### src/rtl/dffmem_array.sv
// dffmem_array: flip-flop word array with byte-enabled writes, registered
// reads, out-of-range error pulses and a one-word-per-cycle clear sweep.
module dffmem_array #(
    parameter int DATA_W = 16,
    parameter int DEPTH  = 8,
    parameter int ADDR_W = 12
) (
    input  logic                clk,
    input  logic                rst,
    input  logic                cs,
    input  logic                we,
    input  logic [ADDR_W-1:0]   addr,
    input  logic [DATA_W-1:0]   din,
    input  logic [DATA_W/8-1:0] be,
    input  logic                clr,
    output logic [DATA_W-1:0]   dout,
    output logic                rvalid,
    output logic                err,
    output logic                busy
);

    localparam int NBYTES = DATA_W / 8;
    localparam int IDX_W  = $clog2(DEPTH);
    localparam logic [IDX_W-1:0] LAST_IDX = IDX_W'(DEPTH - 1);

    typedef enum logic {
        IDLE  = 1'b0,
        CLEAR = 1'b1
    } state_t;

    state_t             state;
    state_t             state_nx;
    logic [IDX_W-1:0]   sweep_idx;
    logic [IDX_W-1:0]   sweep_idx_nx;

    logic [DATA_W-1:0]  mem [DEPTH];

    logic               in_range;
    logic [IDX_W-1:0]   word_idx;
    logic               wr_go;
    logic               rd_go;
    logic               rd_oob;
    logic               clr_go;
    logic               err_nx;

    // One extra bit on the left so DEPTH itself is representable for the compare
    assign in_range = ({1'b0, addr} < (ADDR_W + 1)'(DEPTH));
    assign word_idx = addr[IDX_W-1:0];
    assign busy     = (state == CLEAR);

    // Next-state, sweep index and access decode
    always_comb begin
        state_nx     = state;
        sweep_idx_nx = sweep_idx;
        wr_go        = 1'b0;
        rd_go        = 1'b0;
        rd_oob       = 1'b0;
        clr_go       = 1'b0;
        err_nx       = 1'b0;
        case (state)
            IDLE: begin
                if (clr) begin
                    state_nx     = CLEAR;
                    sweep_idx_nx = '0;
                    err_nx       = cs;
                end else if (cs) begin
                    if (!in_range) begin
                        err_nx = 1'b1;
                        rd_oob = !we;
                    end else if (we) begin
                        wr_go = 1'b1;
                    end else begin
                        rd_go = 1'b1;
                    end
                end
            end
            CLEAR: begin
                clr_go = 1'b1;
                err_nx = cs;
                if (sweep_idx == LAST_IDX) begin
                    state_nx     = IDLE;
                    sweep_idx_nx = '0;
                end else begin
                    sweep_idx_nx = sweep_idx + IDX_W'(1);
                end
            end
            default: begin
                state_nx     = IDLE;
                sweep_idx_nx = '0;
            end
        endcase
    end

    // FSM state and sweep index registers
    always_ff @(posedge clk) begin
        if (!rst) begin
            state     <= IDLE;
            sweep_idx <= '0;
        end else begin
            state     <= state_nx;
            sweep_idx <= sweep_idx_nx;
        end
    end

    // Storage: reset zeroes every word at once, sweep zeroes one word per cycle
    always_ff @(posedge clk) begin
        if (!rst) begin
            for (int unsigned w = 0; w < DEPTH; w++) begin
                mem[w] <= '0;
            end
        end else begin
            if (clr_go) begin
                mem[sweep_idx] <= '0;
            end
            if (wr_go) begin
                for (int unsigned b = 0; b < NBYTES; b++) begin
                    if (be[b]) begin
                        mem[word_idx][8*b +: 8] <= din[8*b +: 8];
                    end
                end
            end
        end
    end

    // Registered read data and response pulses
    always_ff @(posedge clk) begin
        if (!rst) begin
            dout   <= '0;
            rvalid <= 1'b0;
            err    <= 1'b0;
        end else begin
            rvalid <= rd_go | rd_oob;
            err    <= err_nx;
            if (rd_go) begin
                dout <= mem[word_idx];
            end else if (rd_oob) begin
                dout <= '0;
            end
        end
    end

endmodule

### config.mk
export PLATFORM = ihp-sg13g2
export DESIGN_NAME = dffmem_array
export DESIGN_NICKNAME = d
export VERILOG_FILES = /design/src/rtl/dffmem_array.sv
export SDC_FILE = /design/constraint.sdc
export NUM_CORES = 1
export LEC_CHECK = 0
export BUFFER_PORTS_ARGS = -buffer_cell sg13g2_buf_2
export CAP_MARGIN = 20
export CORE_ASPECT_RATIO = 0.8
export CORE_UTILIZATION = 55
export CTS_CLUSTER_SIZE = 7
export DETAILED_ROUTE_END_ITERATION = 8
export HOLD_SLACK_MARGIN = 0.1
export PLACE_DENSITY = 0.87
export SYNTH_ARGS = -nofsm -noshare
export SYNTH_HDL_FRONTEND = slang
export SYNTH_SLANG_ARGS = --single-unit
### constraint.sdc
create_clock -name clk -period 4.2 [get_ports clk]
set_clock_uncertainty 0.15 [all_clocks]
set_input_delay 0.42 -clock clk [delete_from_list [all_inputs] [get_ports clk]]
set_output_delay 0.42 -clock clk [all_outputs]
set_load 0.05 [all_outputs]
# ---- Word-level counts from Yosys, hierarchy flattened
# Memory sizes are Yosys's and may differ from the RTL's.
# Cells that the tools add are included.
dict set report totals {
  ff_bits 22
  mem_bits_rw 128
  in_bits 35
  output_inout_bits 19
  wordCells 61
  n_memories 1
}
# name depth word_bits read_ports rd_ports_with_merged_regs write_ports line
set memory_table {}
lappend memory_table {mem 8 16 1 0 8 36} ;# logic [DATA_W-1:0] mem [DEPTH];
dict set report op_classes {
  addsub 1
  order_cmp 1
  n_eq_ne 2
  n_mux 45
  bitwise 2
  reduce_logical 4
}
# op n
set ops {}
lappend ops {{16-bit 2-to-1 mux} 4}
lappend ops {{1-bit 2-to-1 mux} 33}
lappend ops {{16-bit OR reduction} 2}
lappend ops {{12-bit by 4-bit less-than comparator with 1-bit output, second input constant} 1}
lappend ops {{3-bit 2-to-1 mux} 4}
lappend ops {{3-bit case mux with 2 select lines} 1}
lappend ops {{1-bit case mux with 2 select lines} 2}
lappend ops {{3-bit by 1-bit adder with 3-bit output, second input constant} 1}
lappend ops {{3-bit == test, second input constant} 1}
lappend ops {{2-bit 2-to-1 mux} 1}
lappend ops {{2-bit != test, second input constant} 1}
lappend ops {{2-bit nonzero test} 1}
lappend ops {{1-bit zero test} 1}
lappend ops {{1-bit NOT} 1}
lappend ops {{1-bit OR} 1}

# ---- Depth between registers and ports, before layout
# Gate-level depths: netlist of the first run.
dict set report logic_depth {
  ltp_word 10
  mapped_depth 10
  mapped_depth_nobuf 6
}

# ---- Worst setup path before layout of the first run
# OpenSTA, ideal clock, no wires.
dict set report synth_path {
  kind {input-to-reg}
  from {input clr}
  to {memory mem[7][7]}
  setup_time_ps 131
  arrival_ps 1428
  t_required_ps 3919
  path_slack_ps 2491
  stages 10
  path_buffers 4
  cell_sequence {or2_1 -> buf_4 -> nor4_2 -> nand3_1 -> buf_4 -> a221oi_1 -> buf_2 -> buf_8 -> o21ai_1 -> o21ai_1}
}
# element line
set synth_lines {}
lappend synth_lines {{from (decl)} 15} ;# input logic clr,
lappend synth_lines {{to (decl)} 36}

==> metrics.md, run 1 <==
| Metric | Value |
|---|---|
| Reg-to-reg critical path endpoint | `mem[1][3]` |
| Maximum buffer depth of the clock tree | `3` |
| Mapped cell area | `0.0135 sq mm` |
| Worst r2r src | `busy` |
| Area Overhead vs Synth | `22.4%` |
| Chip Height | `175 um` |
| DP Cell Count | `887` |
| Gr ovfl total | `0` |
| FF+latch count, synth | `150` |
| Die ar. | `0.0368 sq mm` |
| P_leak | `575 nW` |
| Drt pass-1 iters | `4` |
| Reg area | `0.00735 sq mm` |
| Hold_ws | `0.112 ns` |
| Crit. Startpoint | `rst` |
| Root Driver | `buf_8` |
| Flop-to-flop setup slack | `approximately 1.6 ns` |
| Tap cells | `0` |
| Worst VDD drop | `5310 uV` |
| Main combinational cell family by area after synthesis | `compound AO/OA/AOI/OAI gates` |
| Layout net count | `~990` |
| Metal4 Use GR | `less than 1%` |
| Post-synthesis compound-gate area fraction | `19.2%` |
| Worst slew margin | `71.6%` |
| Worst-path clk slew | `approximately 0.030 ns` |
| Hpwl dp | `21200 um` |
| Initial antenna violation count | `0` |
| Mean post-synth cell area | `about 20 sq um` |
| Worst-skew pair later-pin latency | `0.37 ns` |
| Setup TNS | `0 ns` |
| Fill count | `slightly above 1000` |
| Startpoint types | `primary input` |
| Max Fclk | `360 MHz` |
| CTS buffer count | `49` |
| Number of global-route vias before repair | `between 6000 and 7000` |
| PwrDens | `227 mW/mm^2` |
| CP Capture Type | `register` |
| Pwr Total | `approximately 3.7 mW` |
| CP Max Fanout | `8` |
| Share of layout cells above drive strength 1 | `11.9%` |
| Post-synthesis sequential area ratio | `between 50% and 60%` |
| Least-Margin Pin Slew | `0.711 ns` |
| HP Class | `primary input to register` |
| Antenna cells | `0` |
| Simple-gate share of the synthesized area | `under 10%` |
| Max Cap Viol | `0` |
| Final setup fails | `0` |
| Vias per cell | `~6.6` |
| Synth Warn # | `1` |
| R2r worst-path depth | `8` |
| Residual DRC | `0` |
| CTS tree | `done` |
| Fin cells | `960` |
| DIE WIDTH | `210 um` |
| Max-fanout violation count | `1` |
| Most used routing layer | `Metal2` |
| Setup Fix Bufs, Post-CTS | `0` |
| Vias | `6340` |
| Drt initial violations | `slightly above 500` |
| First-pass GRT wire length | `45600 um` |
| Final ANT Viol Nets | `0` |
| Worst Setup EP | `mem[1][3]` |
| Post-synthesis mux area share | `between 10% and 20%` |
| Grt Metal2 use | `about a quarter` |
| RSZ-0062 raised after global routing | `no` |
| Gpl congestion | `0.531` |
| Post-route minimum period | `2.78 ns` |
| Htree depth | `5` |
| Final worst path period share | `approximately two thirds` |
| CTS sink cnt | `150` |
| Initial Util | `56.7%` |
| Area of the multi-input gates | `0.00527 sq mm` |
| Post-synthesis cell count | `slightly below 700` |
| Hold Violations, Final | `0` |
| Top_reg_cell synth | `dfrbpq_1` |
| WS Path Type | `primary input to register` |
| Failing checks | `fanout limit` |
| WP data required | `4.27 ns` |
| Largest net degree at the start of global routing | `17` |
| Slew Limit Fails | `0` |
| I/O pin count | `54` |
| Core ar. | `0.0238 sq mm` |
| CP arrival | `2.85 ns` |
| Wirelength, routed | `between 20000 and 30000 um` |
| Core Util, Final | `between 60% and 70%` |
| Routed WL per cell | `about 30 um` |
| All-Layer GR Usage | `10.9%` |
| Netlist cell types | `30` |
| # port buffers | `53` |
| Status | `finished with violations` |
| Cell row count | `36` |
| Metal3 Resource Use GR | `17.9%` |
| Xor-xnor portion of the synthesized cell area | `0%` |
[area by class of cell]
class	count	share of cell area [%]
Sequential cell	150	44.5
Multi-Input combinational cell	456	31.9
Clock buffer	49	9.12
Timing Repair Buffer	123	6.76
Tie cell	150	6.60
Inverter	22	0.726
Clock inverter	10	0.330
[state kept, by name, indices dropped and copies added, names as in the netlist]
register and flops:
err 1, busy 1, dout 16, rvalid 1, mem 128, sweep_idx 3
[how the worst min path moves through the flow]
stage | cells past startpoint | end | startpoint
detailed placement | 2 | mem[6][14] | mem[6][14]
CTS | 3 | mem[7][8] | din[8]
finish | 3 | mem[7][8] | din[8]
floorplan | 2 | mem[7][10] | mem[7][10]
global route | 3 | mem[7][8] | din[8]
global placement | 2 | mem[6][15] | mem[6][15]
[cells in the mapped netlist, drive strengths merged (10+ instances only)]
library cell | count | area [sq um]
o21ai | 250 | 2270
dfrbpq | 150 | 7350
mux2 | 17 | 308
nor3 | 10 | 105
mux4 | 32 | 1220
nand2 | 51 | 385
inv | 22 | 120
a22oi | 17 | 184
nand3 | 11 | 99.8
buf | 62 | 737
nor2 | 27 | 196
[through the flow]
| stage | cell area [sq um] | setup slack, ns |
|---|---|---|
| 6_report | 16500 | 1.42 |
| 3_3_place_gp | 14700 | 1.59 |
| 4_1_cts | 16500 | 1.57 |
| 3_5_place_dp | 14700 | 1.49 |
| 5_1_grt | 16500 | 1.38 |
| 2_1_floorplan | 14600 | 2.49 |
[worst max-delay path, stage by stage]
cell and delay (ns):
dlygate4sd3_1 0.35, buf_2 0.11, nand2_1 0.11, nor4_2 0.20
nand3_1 0.33, a221oi_1 0.66, buf_1 0.27, buf_1 0.23
o21ai_1 0.11, o21ai_1 0.05
[repair_timing]
| action | in CTS | in global routing |
|---|---|---|
| gates resized for setup | 0 | 0 |
| hold endpoints to repair | 19 | 0 |
| hold buffers | 14 | 0 |
[power by group]
group          switching (mW)  internal, mW  total (mW)
clock network           0.505          1.14        1.64
logic                  0.0977        0.0644       0.162
registers             0.00204          1.94        1.94
total                   0.604          3.14        3.74
[kinds of logic (layout without fill, tap and decap cells)]
kind of cell / Yosys count / count (layout)
AND/OR/NAND/NOR: 130 / 130
multiplexers: 49 / 49
flip-flops: 150 / 150
other: 1 / 150
AO/OA/AOI/OAI: 277 / 277
buffers and inverters: 84 / 204
[layout by cell type (no fill, tap or decap), types with 2 or more instances in the layout]
cell type      instances
nand2b_2               3
nor3_1                 8
a22oi_1               17
tiehi                150
inv_1                 32
buf_8                 33
mux4_1                32
nand2_2                4
a221oi_1               8
nor2_1                27
nand2_1               47
nand2b_1               5
or2_1                  4
mux2_1                17
buf_1                 56
and3_1                 2
nor2b_1                4
dlygate4sd3_1         14
nand3_1               11
dfrbpq_1             150
nor4_2                 3
buf_16                16
and2_1                 4
a21oi_1                2
and4_1                 3
nor3_2                 2
o21ai_1              250
buf_2                 53
[per-layer routing]
| metal | routed length, um | vias up |
|---|---|---|
| Metal5 | 93 | - |
| Metal4 | 1580 | 7 |
| Metal3 | 13600 | 270 |
| Metal2 | 14100 | 3021 |
| Metal1 | - | 3042 |
Power figures use the tool's default switching activity.
==> inputs of run 2 (changes only) <==
Settings changed: ABC_AREA from default to 1, PLACE_DENSITY 0.87 to 0.86.
Clock period 4.2 ns to 2.8 ns, I/O delays scaled along.
==> run 2 against run 1 <==
The run still ends with fanout limit unresolved. Worst hold slack better by 0.027 ns. Sequential power is 50% higher. Sequential cell count stayed put. Non-clock buffer count is 66 higher. Combinational power is 64% higher. Wire length is 15% higher. Sequential share of layout area is 4.1 points lower. Clock power is 51% higher. Critical path type unchanged. Critical endpoint is now mem[2][8].
==> metrics.md, run 2 <==
| Metric | Value |
|---|---|
| Routed WL per cell | `26.0 um` |
| Final worst path period share | `94.0%` |
| Hold Violations, Final | `0` |
| # port buffers | `53` |
| CTS tree | `done` |
| Largest register FFs | `128` |
| Drt initial violations | `557` |
| FF+latch count, synth | `150` |
| First-pass GRT wire length | `between 50000 and 60000 um` |
| Post-route minimum period | `2.63 ns` |
| Worst slew margin | `77.7%` |
| PwrDens | `311 mW/mm^2` |
| Area Overhead vs Synth | `16.1%` |
| Max Fclk | `between 300 and 400 MHz` |
| Post-synth top area cell | `dfrbpq_1` |
| Worst VDD drop | `12500 uV` |
| Largest net degree at the start of global routing | `17` |
| CP Capture Type | `register` |
| Htree depth | `5` |
| CTS sink cnt | `150` |
| DIE WIDTH | `about 220 um` |
| Gpl congestion | `~0.54` |
| CP Max Fanout | `8` |
| Startpoint types | `primary input` |
| Root Driver | `buf_8` |
| Vias per cell | `6.20` |
| Wirelength, routed | `33800 um` |
| Worst-skew pair later-pin latency | `approximately 0.37 ns` |
| Failing checks | `fanout limit` |
| Synth Warn # | `1` |
| Gr ovfl total | `0` |
| Vias | `8075` |
| Netlist cell types | `24` |
| Max-fanout violation count | `1` |
| Post-synthesis sequential area ratio | `between 40 and 50%` |
| Share of layout cells above drive strength 1 | `around 9%` |
| Die ar. | `0.0415 sq mm` |
| Top_reg_cell synth | `dfrbpq_1` |
| Number of global-route vias before repair | `between 7000 and 8000` |
| Maximum buffer depth of the clock tree | `3` |
| Setup TNS | `0 ns` |
| Tap cells | `0` |
| Count leader, synth | `nand3_1` |
| Most flops, register | `mem` |
| Residual DRC | `0` |
| Initial antenna violation count | `0` |
| Mean post-synth cell area | `15.2 sq um` |
| Slew Limit Fails | `0` |
| Chip Height | `186 um` |
| CTS buffer count | `49` |
| Core ar. | `0.0277 sq mm` |
| I/O pin count | `54` |
| Final setup fails | `0` |
| Worst-path clk slew | `0.03 ns` |
| Most frequent cells in the layout | `178 x nand3_1, 160 x nand2_1, 150 x dfrbpq_1, 150 x tiehi, 128 x nand4_1` |
| P_leak | `approximately 700 nW` |
| Pwr Total | `approximately 5.6 mW` |
| Initial Util | `56.4%` |
| All-Layer GR Usage | `11.0%` |
| Post-synthesis cell count | `1031` |
| Setup Fix Bufs, Post-CTS | `0` |
| Drt pass-1 iters | `5` |
| Status | `finished with violations` |
| WP data required | `between 2 and 3 ns` |
| Commonest non-fill, non-tap cell in the layout | `nand3_1` |
| HP Class | `register to register` |
| Antenna cells | `0` |
| Final ANT Viol Nets | `0` |
| CP arrival | `2.73 ns` |
| Biggest regs | `mem x128, dout x16, sweep_idx x3` |
| Least-Margin Pin Slew | `around 0.56 ns` |
| Most area-consuming cells after synthesis | `dfrbpq_1 47%, nand3_1 10%, nand4_1 8.9%` |
| Hpwl dp | `25000 um` |
| Post-synth top area share | `47.0%` |
| RSZ-0062 raised after global routing | `no` |
| Synth cell count leaders | `178 x nand3_1, 160 x nand2_1, 150 x dfrbpq_1` |
| Cell row count | `39` |
| Mapped cell area | `0.0156 sq mm` |
| Layout net count | `1329` |
| Max Cap Viol | `0` |
| WS Path Type | `primary input to register` |
-- run 2: metal layers --
metal | track usage, % | vias up | wire length (um) | part of all wire [%]
Metal5 | 0 | - | 72 | 0.21
Metal4 | 0.141 | 8 | 1840 | 5.4
Metal3 | 19.2 | 346 | 16800 | 50
Metal2 | 25.4 | 3648 | 15100 | 45
Metal1 | - | 4073 | - | -
-- run 2: metrics by stage --
step | instances | utilization, % | cell area, sq um | setup slack (ns) | hold slack, ns
after floorplan | 1180 | - | 16700 | 1.15 | 0.117
after global placement | 1238 | 59.6 | 16500 | 0.437 | 0.128
after detailed placement | 1238 | 59.6 | 16500 | 0.298 | 0.133
after CTS | 1302 | 65.5 | 18200 | 0.270 | 0.118
after global routing | 1302 | 65.5 | 18200 | 0.0309 | 0.136
final | 1302 | 65.5 | 18200 | 0.168 | 0.138
-- run 2: area by class of cell --
class                   count  area, sq um
fillers                  1351         9580
flip-flops and latches    150         7350
multi-input cells         709         6380
repair buffers            189         1530
clock buffers              49         1500
tie cells                 150         1090
inverters                  45          258
clock inverters            10         54.4
-- run 2: final timing paths --
check	cells after the start	end	slack (ns)	from
worst max-delay path	15	mem[2][8]	0.17	clr
worst min-delay path	2	mem[0][5]	0.14	mem[0][5]
worst max register to register	13	mem[2][8]	0.26	busy
worst min register to register	2	mem[0][5]	0.14	mem[0][5]
-- run 2: cell families after synthesis --
| logic type | count (synthesis) | share of synthesized area, % |
|---|---|---|
| simple gates | 570 | 32.7 |
| buf+inv | 171 | 12.2 |
| flops | 150 | 47.0 |
| compound gates | 139 | 8.12 |
| other cells | 1 | 0.0464 |
-- run 2: worst max-delay path, stage by stage --
cell,delay (ns)
dlygate4sd3_1,0.36
buf_2,0.08
nor2_2,0.13
nand2_2,0.09
nor2_2,0.06
nand3_1,0.18
a21oi_2,0.22
nand2_2,0.08
o21ai_1,0.17
buf_1,0.23
buf_1,0.19
buf_1,0.19
buf_1,0.21
nand4_1,0.17
nand2_1,0.09
-- run 2: where the power goes --
group | switching, mW | internal, mW | total, mW
logic | 0.193 | 0.0724 | 0.265
clock network | 0.761 | 1.70 | 2.47
registers | 0.00321 | 2.91 | 2.91
-- run 2: what timing repair did --
action                                 in CTS  in global routing
endpoints found under the hold margin       6                  0
hold buffers                                5                  0
setup endpoints to repair                   0                  0
gates resized for setup                     0                  0
==> inputs of run 3 (changes only) <==
Settings changed: CORE_MARGIN from default to 17.
==> run 3 against run 2 <==
The run still ends with fanout limit unresolved. Sequential share of layout area down 0.17 points. Worst hold slack hardly changed. Sequential cell count is the same. Wire length shrank 0.53%. Critical path depth fell by 2. Setup slack better by 0.041 ns. Critical endpoint is now mem[7][6].
==> metrics.md, run 3 (synthesis gave the netlist of run 2 again) <==
| Metric | Value |
|---|---|
| Largest register FFs | `128` |
| Worst VDD drop | `6650 uV` |
| Antenna cells | `0` |
| Gpl congestion | `just over 0.5` |
| Status | `finished with violations` |
| WP data required | `2.90 ns` |
| # port buffers | `53` |
| First-pass GRT wire length | `~53000 um` |
| Drt pass-1 iters | `5` |
| Most frequent cells in the layout | `178 x nand3_1, 160 x nand2_1, 150 x dfrbpq_1, 150 x tiehi, 131 x buf_1` |
| I/O pin count | `between 50 and 60` |
| CTS buffer count | `just under 50` |
| Largest net degree at the start of global routing | `17` |
| Metal2 Routed Length | `15800 um` |
| Final worst path period share | `92.5%` |
| Area Overhead vs Synth | `16.6%` |
| Flop pwr share | `between 50% and 60%` |
| Internal power | `4.68 mW` |
| Metal3 WL | `16200 um` |
| Initial antenna violation count | `0` |
| Cell row count | `39` |
| Tap cells | `0` |
| Gr ovfl total | `0` |
| Vias | `8090` |
| Residual DRC | `0` |
| Reg area | `0.00735 sq mm` |
| Hpwl dp | `24800 um` |
| Cell Area, Placed | `0.0166 sq mm` |
| Min-delay src | `mem[6][11]` |
| Biggest regs | `mem x128, dout x16, sweep_idx x3` |
| Clock Power Share | `43.6%` |
| Commonest non-fill, non-tap cell in the layout | `nand3_1` |
| Logic pwr share | `4.8%` |
| Drt initial violations | `628` |
| Htree depth | `5` |
| Hold Violations, Final | `0` |
| CP arrival | `2.69 ns` |
| Final ANT Viol Nets | `0` |
| PwrDens | `between 300 and 400 mW/mm^2` |
| Switching pwr | `~0.95 mW` |
| RSZ-0062 raised after global routing | `no` |
| Max Cap Viol | `0` |
| P_leak | `697 nW` |
| Die ar. | `0.0411 sq mm` |
| Post-route minimum period | `2.59 ns` |
| Wirelength, routed | `between 30000 and 40000 um` |
| Metal4 routed WL | `1580 um` |
| Post-CTS sizing | `0` |
| CP Max Fanout | `8` |
| Max-fanout violation count | `1` |
| WS Path Type | `primary input to register` |
| DIE WIDTH | `223 um` |
| Worst slew margin | `about four fifths` |
| Max Fclk | `approximately 390 MHz` |
| Crit. Startpoint | `clr` |
| HP Class | `register to register` |
| Share of layout cells above drive strength 1 | `under 10%` |
| All-Layer GR Usage | `11.0%` |
| Number of global-route vias before repair | `8137` |
| Root Driver | `buf_8` |
| Setup TNS | `0 ns` |
| Final setup fails | `0` |
| Startpoint types | `primary input` |
| Worst r2r src | `busy` |
| Slew Limit Fails | `0` |
| Most flops, register | `mem` |
| Vias per cell | `around 6.2` |
| Fin area | `0.0182 sq mm` |
| CTS sink cnt | `150` |
| Least-Margin Pin Slew | `0.534 ns` |
| CP Capture Type | `register` |
| Area of the multi-input gates | `0.00638 sq mm` |
| Maximum buffer depth of the clock tree | `3` |
| Fill count | `1370` |
| Initial Util | `56.4%` |
| Worst-skew pair later-pin latency | `0.37 ns` |
| CTS tree | `done` |
| Worst-path clk slew | `0.02 ns` |
| Layout net count | `1337` |
| Core ar. | `0.0277 sq mm` |
| Chip Height | `between 150 and 200 um` |
| Switching Share | `16.9%` |
| Failing checks | `fanout limit` |
| Routed WL per cell | `25.7 um` |
## run 3: area by class of cell
type,count,area share [%]
Multi-Input combinational cell,709,35.0
Timing Repair Buffer,197,8.78
Clock inverter,10,0.298
Inverter,45,1.41
Clock buffer,49,8.25
Sequential cell,150,40.3
Tie cell,150,5.97
## run 3: critical path, cell delays in order
cell and delay, ns:
dlygate4sd3_1 0.36, buf_2 0.08, nor2_2 0.11, nand2_2 0.08, nor2_2 0.07, nor2b_1 0.13, o21ai_1 0.24, nand2_1 0.08
nand2_1 0.08, nor2_1 0.38, nand3_1 0.58, nand3_1 0.16, nand2_1 0.06
## run 3: metal layers
metal / up-vias / track usage [%] / share of wire (%)
Metal1: 4088 / - / -
Metal3: 331 / 18.9 / 48
Metal5: - / 0.0684 / 0.31
Metal2: 3660 / 25.3 / 47
Metal4: 11 / 0.181 / 4.7
## run 3: worst paths after layout
path	cells past startpoint	slack, ns	end
max	13	0.21	mem[7][6]
min	2	0.14	mem[6][11]
max reg2reg	11	0.31	mem[7][6]
min reg2reg	2	0.14	mem[6][11]
## run 3: power by group through the flow
stage	Clock (mW)	Combinational, mW	Sequential [mW]
floorplan	0	0.226	2.94
global placement	0	0.240	2.93
global route	2.58	0.292	2.91
CTS	2.47	0.256	2.91
detailed placement	0	0.246	2.93
finish	2.46	0.268	2.91
## run 3: timing repair
item	in CTS	in global routing
endpoints found under the hold margin	10	0
hold buffers	7	0
setup buffers	0	0
## run 3: stage by stage
stage          setup WS (ns)  hold WS (ns)  std cells  util (%)  total power [mW]
6_report               0.210         0.138       1310      65.7              5.64
3_3_place_gp           0.393         0.128       1244      59.7              3.17
3_5_place_dp           0.327         0.132       1244      59.7              3.18
4_1_cts                0.315         0.103       1310      65.7              5.63
5_1_grt                0.115         0.102       1310      65.7              5.78
2_1_floorplan           1.15         0.117       1180         -              3.16
